`config.mk`:
```
export PLATFORM = asap7
export DESIGN_NAME = wifi_dma_handshake_flat
export DESIGN_NICKNAME = d
export VERILOG_FILES = /design/src/rtl/wifi_dma_handshake_pkg.sv /design/src/rtl/wifi_dma_handshake_if.sv /design/src/rtl/wifi_dma_chan_cnt.sv /design/src/rtl/wifi_dma_handshake.sv /design/src/flat_wrapper.sv
export SDC_FILE = /design/constraint.sdc
export NUM_CORES = 1
export LEC_CHECK = 0
export BUFFER_PORTS_ARGS = -buffer_cell BUFx3_ASAP7_75t_R
export CAP_MARGIN = 5
export CORE_UTILIZATION = 30
export CORNER = TC
export CTS_CLUSTER_DIAMETER = 30
export DETAILED_ROUTE_END_ITERATION = 8
export MAX_ROUTING_LAYER = M5
export PLACE_DENSITY_LB_ADDON = 0.12
export SLEW_MARGIN = 20
export SYNTH_ARGS = -nofsm -noshare
export SYNTH_HDL_FRONTEND = slang
export SYNTH_SLANG_ARGS = --single-unit
```
`constraint.sdc`:
```
# times in ps, capacitances in fF
create_clock -name HCLK -period 260 [get_ports HCLK]
set_input_delay 13 -clock HCLK [delete_from_list [all_inputs] [get_ports HCLK]]
set_output_delay 13 -clock HCLK [all_outputs]
set_load 2 [all_outputs]
```
`src/rtl/wifi_dma_handshake_pkg.sv`:
```
// rtl/wifi_dma_handshake_pkg.sv - shared state encoding, direction constants and beat-width helper
package wifi_dma_handshake_pkg;

    typedef enum logic [1:0] {
        IDLE   = 2'd0,
        GRANT  = 2'd1,
        XFER   = 2'd2,
        FINISH = 2'd3
    } state_t;

    localparam logic DIR_TX = 1'b0;
    localparam logic DIR_RX = 1'b1;

    function automatic int beats_w(input int burst_beats);
        return $clog2(burst_beats) + 1;
    endfunction

endpackage

```
`src/rtl/wifi_dma_handshake_if.sv`:
```
// rtl/wifi_dma_handshake_if.sv - peripheral and DMA-engine handshake bundle
interface wifi_dma_handshake_if #(
    parameter int BURST_BEATS = 4
);
    localparam int BW = wifi_dma_handshake_pkg::beats_w(BURST_BEATS);

    logic          DMA_WRITE_REQ;
    logic          DMA_READ_REQ;
    logic          DMA_WRITE_ACK;
    logic          DMA_READ_ACK;
    logic          DMA_WRITE_DONE;
    logic          DMA_READ_DONE;
    logic          eng_start;
    logic          eng_dir;
    logic [BW-1:0] eng_beats;
    logic          eng_done;
    logic          eng_abort;

    modport slave (
        input  DMA_WRITE_REQ, DMA_READ_REQ, eng_done,
        output DMA_WRITE_ACK, DMA_READ_ACK, DMA_WRITE_DONE, DMA_READ_DONE,
        output eng_start, eng_dir, eng_beats, eng_abort
    );

    modport master (
        output DMA_WRITE_REQ, DMA_READ_REQ, eng_done,
        input  DMA_WRITE_ACK, DMA_READ_ACK, DMA_WRITE_DONE, DMA_READ_DONE,
        input  eng_start, eng_dir, eng_beats, eng_abort
    );

endinterface

```
`src/rtl/wifi_dma_chan_cnt.sv`:
```
// rtl/wifi_dma_chan_cnt.sv - per-channel remaining-beat counter with burst sizing
module wifi_dma_chan_cnt
    import wifi_dma_handshake_pkg::*;
#(
    parameter int LEN_WIDTH   = 8,
    parameter int BURST_BEATS = 4,
    parameter int BW          = beats_w(BURST_BEATS)
) (
    input  logic                 clk,
    input  logic                 reset,
    input  logic                 load,
    input  logic [LEN_WIDTH-1:0] len,
    input  logic                 sub,
    input  logic [BW-1:0]        sub_beats,
    input  logic                 clr,
    output logic [BW-1:0]        burst,
    output logic                 zero,
    output logic                 final_burst
);
    logic [LEN_WIDTH-1:0] rem;

    always_ff @(posedge clk) begin
        if (reset) begin
            rem <= '0;
        end else if (load) begin
            rem <= len;
        end else if (clr) begin
            rem <= '0;
        end else if (sub) begin
            rem <= rem - LEN_WIDTH'(sub_beats);
        end
    end

    // rem is untouched between grant and subtract, so final_burst also means rem == granted beats
    always_comb begin
        burst       = (int'(rem) >= BURST_BEATS) ? BW'(BURST_BEATS) : BW'(rem);
        zero        = (rem == '0);
        final_burst = (int'(rem) <= BURST_BEATS);
    end

endmodule

```
`src/rtl/wifi_dma_handshake.sv`:
```
// rtl/wifi_dma_handshake.sv - TX/RX DMA arbitration and burst sequencing for the WiFi PHY
module wifi_dma_handshake
    import wifi_dma_handshake_pkg::*;
#(
    parameter int LEN_WIDTH   = 8,
    parameter int BURST_BEATS = 4,
    parameter int TIMEOUT     = 255
) (
    input  logic                 HCLK,
    input  logic                 reset,
    input  logic                 cfg_load,
    input  logic                 cfg_enable,
    input  logic [LEN_WIDTH-1:0] cfg_wr_len,
    input  logic [LEN_WIDTH-1:0] cfg_rd_len,
    wifi_dma_handshake_if.slave  bus,
    output logic                 busy,
    output logic                 timeout_err
);
    localparam int BW = beats_w(BURST_BEATS);
    localparam int TW = $clog2(TIMEOUT + 1);

    state_t        state, state_n;
    logic          last, last_n, dir_n, pick, load;
    logic [BW-1:0] beats_n, tx_burst, rx_burst;
    logic [TW-1:0] tcnt, tcnt_n;
    logic          tx_zero, rx_zero, tx_final, rx_final, tx_elig, rx_elig;
    logic          tx_sub, rx_sub, tx_clr, rx_clr;
    logic          wr_ack_n, rd_ack_n, wr_done_n, rd_done_n, start_n, abort_n, err_n;

    assign load    = cfg_load && (state == IDLE);
    assign tx_elig = cfg_enable && bus.DMA_WRITE_REQ && !tx_zero;
    assign rx_elig = cfg_enable && bus.DMA_READ_REQ && !rx_zero;
    assign pick    = (rx_elig && (!tx_elig || last == DIR_TX)) ? DIR_RX : DIR_TX;

    wifi_dma_chan_cnt #(.LEN_WIDTH(LEN_WIDTH), .BURST_BEATS(BURST_BEATS)) u_tx (
        .clk(HCLK), .reset(reset), .load(load), .len(cfg_wr_len),
        .sub(tx_sub), .sub_beats(bus.eng_beats), .clr(tx_clr),
        .burst(tx_burst), .zero(tx_zero), .final_burst(tx_final)
    );

    wifi_dma_chan_cnt #(.LEN_WIDTH(LEN_WIDTH), .BURST_BEATS(BURST_BEATS)) u_rx (
        .clk(HCLK), .reset(reset), .load(load), .len(cfg_rd_len),
        .sub(rx_sub), .sub_beats(bus.eng_beats), .clr(rx_clr),
        .burst(rx_burst), .zero(rx_zero), .final_burst(rx_final)
    );

    always_comb begin
        state_n   = state;
        last_n    = last;
        dir_n     = bus.eng_dir;
        beats_n   = bus.eng_beats;
        tcnt_n    = tcnt;
        err_n     = timeout_err;
        wr_ack_n  = 1'b0;
        rd_ack_n  = 1'b0;
        wr_done_n = 1'b0;
        rd_done_n = 1'b0;
        start_n   = 1'b0;
        abort_n   = 1'b0;
        tx_sub    = 1'b0;
        rx_sub    = 1'b0;
        tx_clr    = 1'b0;
        rx_clr    = 1'b0;
        case (state)
            IDLE: begin
                if (load) begin
                    err_n = 1'b0;
                end else if (tx_elig || rx_elig) begin
                    dir_n    = pick;
                    beats_n  = (pick == DIR_RX) ? rx_burst : tx_burst;
                    last_n   = pick;
                    start_n  = 1'b1;
                    wr_ack_n = (pick == DIR_TX);
                    rd_ack_n = (pick == DIR_RX);
                    state_n  = GRANT;
                end
            end
            GRANT: begin
                tcnt_n  = '0;
                state_n = XFER;
            end
            XFER: begin
                tcnt_n = tcnt + 1'b1;
                // completion takes priority over a simultaneous expiry
                if (bus.eng_done) begin
                    tx_sub    = (bus.eng_dir == DIR_TX);
                    rx_sub    = (bus.eng_dir == DIR_RX);
                    wr_done_n = (bus.eng_dir == DIR_TX) && tx_final;
                    rd_done_n = (bus.eng_dir == DIR_RX) && rx_final;
                    state_n   = FINISH;
                end else if (tcnt == TW'(TIMEOUT - 1)) begin
                    abort_n = 1'b1;
                    err_n   = 1'b1;
                    tx_clr  = (bus.eng_dir == DIR_TX);
                    rx_clr  = (bus.eng_dir == DIR_RX);
                    state_n = IDLE;
                end
            end
            FINISH: begin
                state_n = IDLE;
            end
            default: begin
                state_n = IDLE;
            end
        endcase
    end

    always_ff @(posedge HCLK) begin
        if (reset) begin
            state              <= IDLE;
            last               <= DIR_TX;
            tcnt               <= '0;
            bus.DMA_WRITE_ACK  <= 1'b0;
            bus.DMA_READ_ACK   <= 1'b0;
            bus.DMA_WRITE_DONE <= 1'b0;
            bus.DMA_READ_DONE  <= 1'b0;
            bus.eng_start      <= 1'b0;
            bus.eng_dir        <= DIR_TX;
            bus.eng_beats      <= '0;
            bus.eng_abort      <= 1'b0;
            busy               <= 1'b0;
            timeout_err        <= 1'b0;
        end else begin
            state              <= state_n;
            last               <= last_n;
            tcnt               <= tcnt_n;
            bus.DMA_WRITE_ACK  <= wr_ack_n;
            bus.DMA_READ_ACK   <= rd_ack_n;
            bus.DMA_WRITE_DONE <= wr_done_n;
            bus.DMA_READ_DONE  <= rd_done_n;
            bus.eng_start      <= start_n;
            bus.eng_dir        <= dir_n;
            bus.eng_beats      <= beats_n;
            bus.eng_abort      <= abort_n;
            busy               <= (state_n != IDLE);
            timeout_err        <= err_n;
        end
    end

endmodule
```
`src/flat_wrapper.sv`:
```
// flat-port wrapper written by rule: the top's interface ports become plain ports
module wifi_dma_handshake_flat import wifi_dma_handshake_pkg::*;
#(
    parameter int LEN_WIDTH   = 8,
    parameter int BURST_BEATS = 4,
    parameter int TIMEOUT     = 255
)
  (HCLK, reset, cfg_load, cfg_enable, cfg_wr_len, cfg_rd_len, busy, timeout_err, bus_DMA_WRITE_REQ, bus_DMA_READ_REQ, bus_eng_done, bus_DMA_WRITE_ACK, bus_DMA_READ_ACK, bus_DMA_WRITE_DONE, bus_DMA_READ_DONE, bus_eng_start, bus_eng_dir, bus_eng_beats, bus_eng_abort);
  wifi_dma_handshake_if #(.BURST_BEATS(BURST_BEATS)) bus_i ();
  input  logic HCLK;
  input  logic reset;
  input  logic cfg_load;
  input  logic cfg_enable;
  input  logic [LEN_WIDTH-1:0] cfg_wr_len;
  input  logic [LEN_WIDTH-1:0] cfg_rd_len;
  output logic busy;
  output logic timeout_err;
  input wire logic [$bits(bus_i.DMA_WRITE_REQ)-1:0] bus_DMA_WRITE_REQ;
  input wire logic [$bits(bus_i.DMA_READ_REQ)-1:0] bus_DMA_READ_REQ;
  input wire logic [$bits(bus_i.eng_done)-1:0] bus_eng_done;
  output wire logic [$bits(bus_i.DMA_WRITE_ACK)-1:0] bus_DMA_WRITE_ACK;
  output wire logic [$bits(bus_i.DMA_READ_ACK)-1:0] bus_DMA_READ_ACK;
  output wire logic [$bits(bus_i.DMA_WRITE_DONE)-1:0] bus_DMA_WRITE_DONE;
  output wire logic [$bits(bus_i.DMA_READ_DONE)-1:0] bus_DMA_READ_DONE;
  output wire logic [$bits(bus_i.eng_start)-1:0] bus_eng_start;
  output wire logic [$bits(bus_i.eng_dir)-1:0] bus_eng_dir;
  output wire logic [$bits(bus_i.eng_beats)-1:0] bus_eng_beats;
  output wire logic [$bits(bus_i.eng_abort)-1:0] bus_eng_abort;
  assign bus_i.DMA_WRITE_REQ = bus_DMA_WRITE_REQ;
  assign bus_i.DMA_READ_REQ = bus_DMA_READ_REQ;
  assign bus_i.eng_done = bus_eng_done;
  assign bus_DMA_WRITE_ACK = bus_i.DMA_WRITE_ACK;
  assign bus_DMA_READ_ACK = bus_i.DMA_READ_ACK;
  assign bus_DMA_WRITE_DONE = bus_i.DMA_WRITE_DONE;
  assign bus_DMA_READ_DONE = bus_i.DMA_READ_DONE;
  assign bus_eng_start = bus_i.eng_start;
  assign bus_eng_dir = bus_i.eng_dir;
  assign bus_eng_beats = bus_i.eng_beats;
  assign bus_eng_abort = bus_i.eng_abort;
  wifi_dma_handshake #(.LEN_WIDTH(LEN_WIDTH), .BURST_BEATS(BURST_BEATS), .TIMEOUT(TIMEOUT)) u_core (.HCLK(HCLK), .reset(reset), .cfg_load(cfg_load), .cfg_enable(cfg_enable), .cfg_wr_len(cfg_wr_len), .cfg_rd_len(cfg_rd_len), .bus(bus_i), .busy(busy), .timeout_err(timeout_err));
endmodule
```
# Word-level counts from Yosys, hierarchy flattened
# Index checks and enable logic that the tools add are counted.
# totals
ff_bits,38
in_bits,23
output_inout_bits,12
elab_cells,94
# op_classes
add_sub_neg,3
order_cmp,4
n_eq_ne,7
muxes,32
n_bitwise,7
n_reduce_logical,27
# ops
cell,n
two-way mux 8 bit,6
>= comparator 8 x 3 -> 1 bit (second input constant),2
<= comparator 8 x 3 -> 1 bit (second input constant),2
logical NOT 8 bit,2
two-way mux 1 bit,16
one-hot mux 8 bit (2 select lines),1
subtractor 8 x 3 -> 8 bit,2
two-way mux 3 bit,3
OR reduction 3 bit,3
adder 8 x 1 -> 8 bit (second input constant),1
equality test 8 bit (second input constant),1
logical AND 1 bit,8
two-way mux 2 bit,4
one-hot mux 2 bit (4 select lines),1
inverter 1 bit,7
nonzero test 2 bit,3
nonzero test 3 bit,2
equality test 2 bit (second input constant),2
inequality test 2 x 1 -> 1 bit (second input constant),2
AND reduction 4 bit,1
OR reduction 4 bit,1
logical NOT 1 bit,3
AND reduction 3 bit,1
equality test 2 x 1 -> 1 bit (second input constant),1
4 further kinds,5

# Depth between registers and ports, before layout
# depth
word_depth,8
mapped_depth,8
mapped_depth_nobuf,8

# Hierarchy
# Synthesis repeated with hierarchy kept, for this count alone.
# unflattened
hier_cells,308
hier_area_um2,37.179
# by_module_without_submodules
module,instances,cells_per_inst,area_per_inst_um2,seq_area_each_um2
wifi_dma_chan_cnt,2,85,10.352,2.333
wifi_dma_handshake,1,138,16.475,6.415

# Worst setup path after synthesis
# OpenSTA, ideal clock, no wires.
# synth_timing
kind,reg2reg
from,reg u_core.tcnt[2]
to,reg u_core.u_tx.rem[6]
setup_ps,20.0
t_arrival_ps,276.6
required_ps,240.0
setup_slack_ps,-36.6
stages_incl_launch_ff,8
path_buffers,1
synth_period_minus_slack_ps,296.6
cell_sequence,DFFHQNx1 > OR4x1 > OR3x1 > OR4x1 > AND3x1 > BUFx6f > AO221x2 > NOR2x2
# synth_via
elab_chain_cells,6
word_cells_on_any_way,7
classes_between,eq/ne: 1; mux: 5; reduce/logical: 1
# synth_lines
element,line,rtl
start: declaration,wifi_dma_handshake.sv:25,"logic [TW-1:0] tcnt, tcnt_n;"
start signal: assignment,wifi_dma_handshake.sv:126,tcnt <= tcnt_n;
equality test 8 bit *,wifi_dma_handshake.sv:91,end else if (tcnt == TW'(TIMEOUT - 1)) begin
two-way mux 1 bit *,wifi_dma_handshake.sv:91,
two-way mux 1 bit *,wifi_dma_handshake.sv:85,if (bus.eng_done) begin
two-way mux 1 bit *,wifi_dma_handshake.sv:64,case (state)
two-way mux 8 bit,wifi_dma_chan_cnt.sv:27,end else if (clr) begin
two-way mux 8 bit,wifi_dma_chan_cnt.sv:25,end else if (load) begin
end signal: assignment,wifi_dma_chan_cnt.sv:26,rem <= len;
end signal: assignment,wifi_dma_chan_cnt.sv:30,rem <= rem - LEN_WIDTH'(sub_beats);
end: declaration,wifi_dma_chan_cnt.sv:20,logic [LEN_WIDTH-1:0] rem;
# Mark *: on every way between the ends. The rest lies on a longest branch, timed or not.
# A chain may end at the register's enable or synchronous reset.

# Final worst setup path
# layout_timing
from,"reg, netlist name u_core.bus.eng_beats[0]"
to,reg u_core.u_rx.rem[6]
# layout_via
elab_chain_cells,4
# layout_lines
element,line,rtl
subtractor 8 x 3 -> 8 bit,wifi_dma_chan_cnt.sv:30,
two-way mux 8 bit,wifi_dma_chan_cnt.sv:29,end else if (sub) begin
two-way mux 8 bit,wifi_dma_chan_cnt.sv:27,
two-way mux 8 bit,wifi_dma_chan_cnt.sv:25,
end signal: assignment,wifi_dma_chan_cnt.sv:26,
end signal: assignment,wifi_dma_chan_cnt.sv:30,
end: declaration,wifi_dma_chan_cnt.sv:20,
# Every way passes these cells. The select of a mux whose other input is x is not followed.

==> flow_summary_export.csv <==
group,metric,value,unit
worst_setup_path,slowest_stage,"DFFHQNx1",
power_and_ir_drop,netSwitchingPower,152,µW
grt,grt_pass1_wl,1320,µm
power_and_ir_drop,swShare,28.3,%
grt,grt_max_degree,16,
cts,clockRootBuffer,"BUFx4",
place,pre_cts_slack,-18.6,ps
die,start_util,30.6,%
final_layout,syn2layout_area_growth,38.7,%
power_and_ir_drop,p_int,384,µW
die,io_pins,35,
logic_synthesis,netlist_instances,274,
power_and_ir_drop,p_per_area,11300,nW/µm²
power_and_ir_drop,seqPwrFrac,36.9,%
worst_setup_path,cp_top_family,"flip-flops",
final_layout,multiInputGateArea,20.5,µm²
logic_synthesis,ys_types,37,
timing,hold_viol,0,
power_and_ir_drop,combPwrFrac,33.1,%
die,fp.dieW,12.7,µm
worst_setup_path,arrival,330,ps
worst_setup_path,cpPeakStageDelay,59,ps
logic_synthesis,yosysTopAreaCell,"DFFHQNx1",
final_layout,fillers,597,
timing,period_share,106,%
worst_setup_path,startpoint_type,"flop",
final_layout,layout.nets,417,
route,wirelength,805,µm
worst_setup_path,crit_buf_inv,2,
place,post-place-cells,433,
cts,numCtsBuffers,5,
power_and_ir_drop,leakage,49.1,nW
final_layout,drive_above_1_share,50.4,%
worst_setup_path,cpMostUsedCell,"NAND2x1",
logic_synthesis,synthArstFlopShare,0,%
route,dr_wl_m3,370,µm
final_layout,antenna_cells,0,
power_and_ir_drop,pwr-share-clk,30.0,%
logic_synthesis,synth_flop_cell,"DFFHQNx1",
final_layout,final_cells,471,
cts,cts-htree-levels,2,
final_layout,regArea,11.1,µm²
grt,grt_pass1_vias,2732,
logic_synthesis,synth_top_area_share,32.4,%
route,detail_route.wl_per_cell,1.71,µm
flow_run,drv_cap,0,
grt,gr-total-overflow,0,
logic_synthesis,yosysWarnings,1,
route,routed_via_density,6.05,
logic_synthesis,ys_ff_latch,38,
die,coreArea,112,µm²
route,wirelength_m2,376,µm
timing,max_slew_margin,68.9,%
timing,worstMarginPinSlew,99.6,ps
route,routed-wl-m4,33,µm
route,top_layer_used,"M5",
place,dp_hpwl,612,µm
status,status,"complete, but fails checks",
place,gp_congestion,0.577,
timing,worst_slack,-15.2,ps
timing,fmax,3.63,GHz
worst_setup_path,critPathKind,"flop to flop",
die,rows,39,
cts,cts.sinks,38,
worst_setup_path,cp.required,315,ps
worst_setup_path,worstPathMaxFanout,4,
cts,cts_tree,"done",
timing,setup_viol,17,
worst_hold_path,worstHoldPathType,"primary input to flop",
logic_synthesis,syn_avg_cell_area,0.125,µm²
logic_synthesis,synth_area,34.2,µm²
grt,grtUsageTotal,8.34,%
power_and_ir_drop,vdd_drop_max,5.04,mV
place,portBuffers,34,
timing,clock_skew,3.21,ps
route,drc,0,
route,via_count,2851,
die,dieArea,161,µm²
worst_setup_path,path_cells,"INVx2 > NAND2x1 > FAx1 > BUFx3 > MAJx2 > NAND2x1 > OR3x1 > AO22x1 > OA211x2",
route,dr.first_iter.drc_count,67,
status,violations,"negative setup slack",
logic_synthesis,yosys-top-cells-area,"DFFHQNx1 32%, AO21x1 5.9%, NAND2x1 5.9%, OA21x2 4.5%, AND3x1 4.3%",
cts,cts.clk_slew.worst_paths,24,ps
timing,finalMaxSlewViolations,0,
die,fp.dieH,12.7,µm
timing,finalCriticalPeriod,275,ps
logic_synthesis,ys_seq_area_share,32.4,%
worst_setup_path,end_kind,"flop",
route,ant_nets,0,
cts,clk_latency,59,ps
timing,rsz0062_at_grt,"yes",
power_and_ir_drop,design_power_total,536,µW
route,drt_pre_antenna_iters,3,
logic_synthesis,syn_nets,299,
cts,clockBufferDepth,2,
-- final cells by class --
class / count / share of cell area (%)
Timing Repair Buffer: 124 / 22.7
Clock buffer: 8 / 2.67
Inverter: 33 / 3.25
Sequential cell: 38 / 23.4
Multi-Input combinational cell: 190 / 43.2
Tap cell: 78 / 4.79
-- worst paths after layout --
| check | from | endpoint | slack [ps] | depth (start not counted) |
|---|---|---|---|---|
| min | cfg_rd_len[2] | u_core.u_rx.rem[2]$_SDFFE_PP0P_ | 5 | 3 |
| min reg2reg | u_core.timeout_err$_SDFFE_PP0P_ | u_core.timeout_err$_SDFFE_PP0P_ | 60 | 1 |
| max | u_core.bus.eng_beats[0]$_SDFFE_PP0P_ | u_core.u_rx.rem[6]$_SDFFE_PP0P_ | -15 | 9 |
| max reg2reg | u_core.bus.eng_beats[0]$_SDFFE_PP0P_ | u_core.u_rx.rem[6]$_SDFFE_PP0P_ | -15 | 9 |
-- layout by cell type (no fill, tap or decap), types with 3 or more instances in the layout --
cell / Yosys / layout
XNOR2x2: 7 / 7
OA211x2: 7 / 7
AOI21x1: 10 / 10
AO22x1: 9 / 9
BUFx4: 0 / 5
NOR2x1: 10 / 10
INVx2: 3 / 4
DFFHQNx1: 38 / 36
OA21x2: 15 / 15
AO21x1: 23 / 22
OR3x1: 10 / 10
AND4x1: 12 / 12
AOI211x1: 3 / 3
NAND2x1: 23 / 23
AO32x1: 6 / 6
AND3x2: 0 / 3
BUFx6f: 3 / 4
BUFx3: 2 / 99
AND3x1: 17 / 14
BUFx2: 7 / 21
INVx1: 29 / 28
AND2x2: 12 / 11
AOI221x1: 4 / 4
-- synth_stat cells (3+ instances only) --
cell type / instances
OR3x1: 10
AOI21x1: 10
BUFx6f: 3
AND3x1: 17
AO32x1: 6
OR2x4: 3
AND2x2: 12
AO22x1: 9
NAND2x1: 23
DFFHQNx1: 38
AOI211x1: 3
AOI221x1: 4
INVx1: 29
OA211x2: 7
NOR2x1: 10
XNOR2x2: 7
INVx2: 3
BUFx2: 7
AO21x1: 23
AND4x1: 12
OA21x2: 15
-- routing by layer --
| metal | global-route usage [%] | vias up |
|---|---|---|
| M4 | 1.84 | 26 |
| M7 | - | - |
| M1 | - | 1197 |
| M2 | 15.2 | 1536 |
| M6 | - | 0 |
| M3 | 11.9 | 92 |
| M5 | 2.33 | 0 |
-- sequential cells by signal (all words and copies together), names as in the netlist --
| name | count |
|---|---|
| u_core.bus.eng_dir | 1 |
| u_core.u_rx.rem | 8 |
| u_core.u_tx.rem | 8 |
| u_core.tcnt | 8 |
| u_core.bus.eng_beats | 3 |
| u_core.bus.eng_start | 1 |
| u_core.busy | 1 |
| u_core.state | 2 |
| u_core.bus.DMA_READ_DONE | 1 |
| u_core.bus.eng_abort | 1 |
| u_core.bus.DMA_WRITE_ACK | 1 |
| u_core.timeout_err | 1 |
| u_core.bus.DMA_WRITE_DONE | 1 |
| u_core.bus.DMA_READ_ACK | 1 |
-- metrics by stage --
step	setup TNS, ps	hold WS, ps	utilization, %	instance area (µm²)
floorplan	-154	23.4	-	34.3
global placement	-139	39.5	39.0	43.7
detailed placement	-172	39.8	39.0	43.7
CTS	-147	2.38	41.8	46.9
global route	-297	1.40	42.4	47.5
finish	-135	4.76	42.4	47.5
-- cells by family after synthesis --
group / Yosys count / synth area share, %
flops: 38 / 32.4
compound gates: 79 / 26.4
simple gates: 98 / 26.8
xor+xnor: 9 / 4.21
buf+inv: 46 / 8.26
fa+ha+maj: 4 / 1.96
-- timing repair --
action,in CTS,in global routing
hold buffers,20,1
endpoints found under the setup margin,21,25
gates resized for setup,4,4
hold endpoints to repair,15,1
pin swaps,8,13
setup buffers,4,5
-- worst min-delay path: cells and delay by family --
kind,cells,cell delay [ps]
buffers and inverters,1,14
AOI/OAI and AO/OA,2,51
-- power groups by stage --
stage          Clock, mW  Combinational (mW)  Sequential [mW]
3_3_place_gp           0               0.166            0.206
4_1_cts            0.164               0.176            0.198
2_1_floorplan          0               0.115            0.206
5_1_grt            0.170               0.187            0.199
6_report           0.161               0.177            0.198
3_5_place_dp           0               0.166            0.205
(Power assumes the default switching activity.)
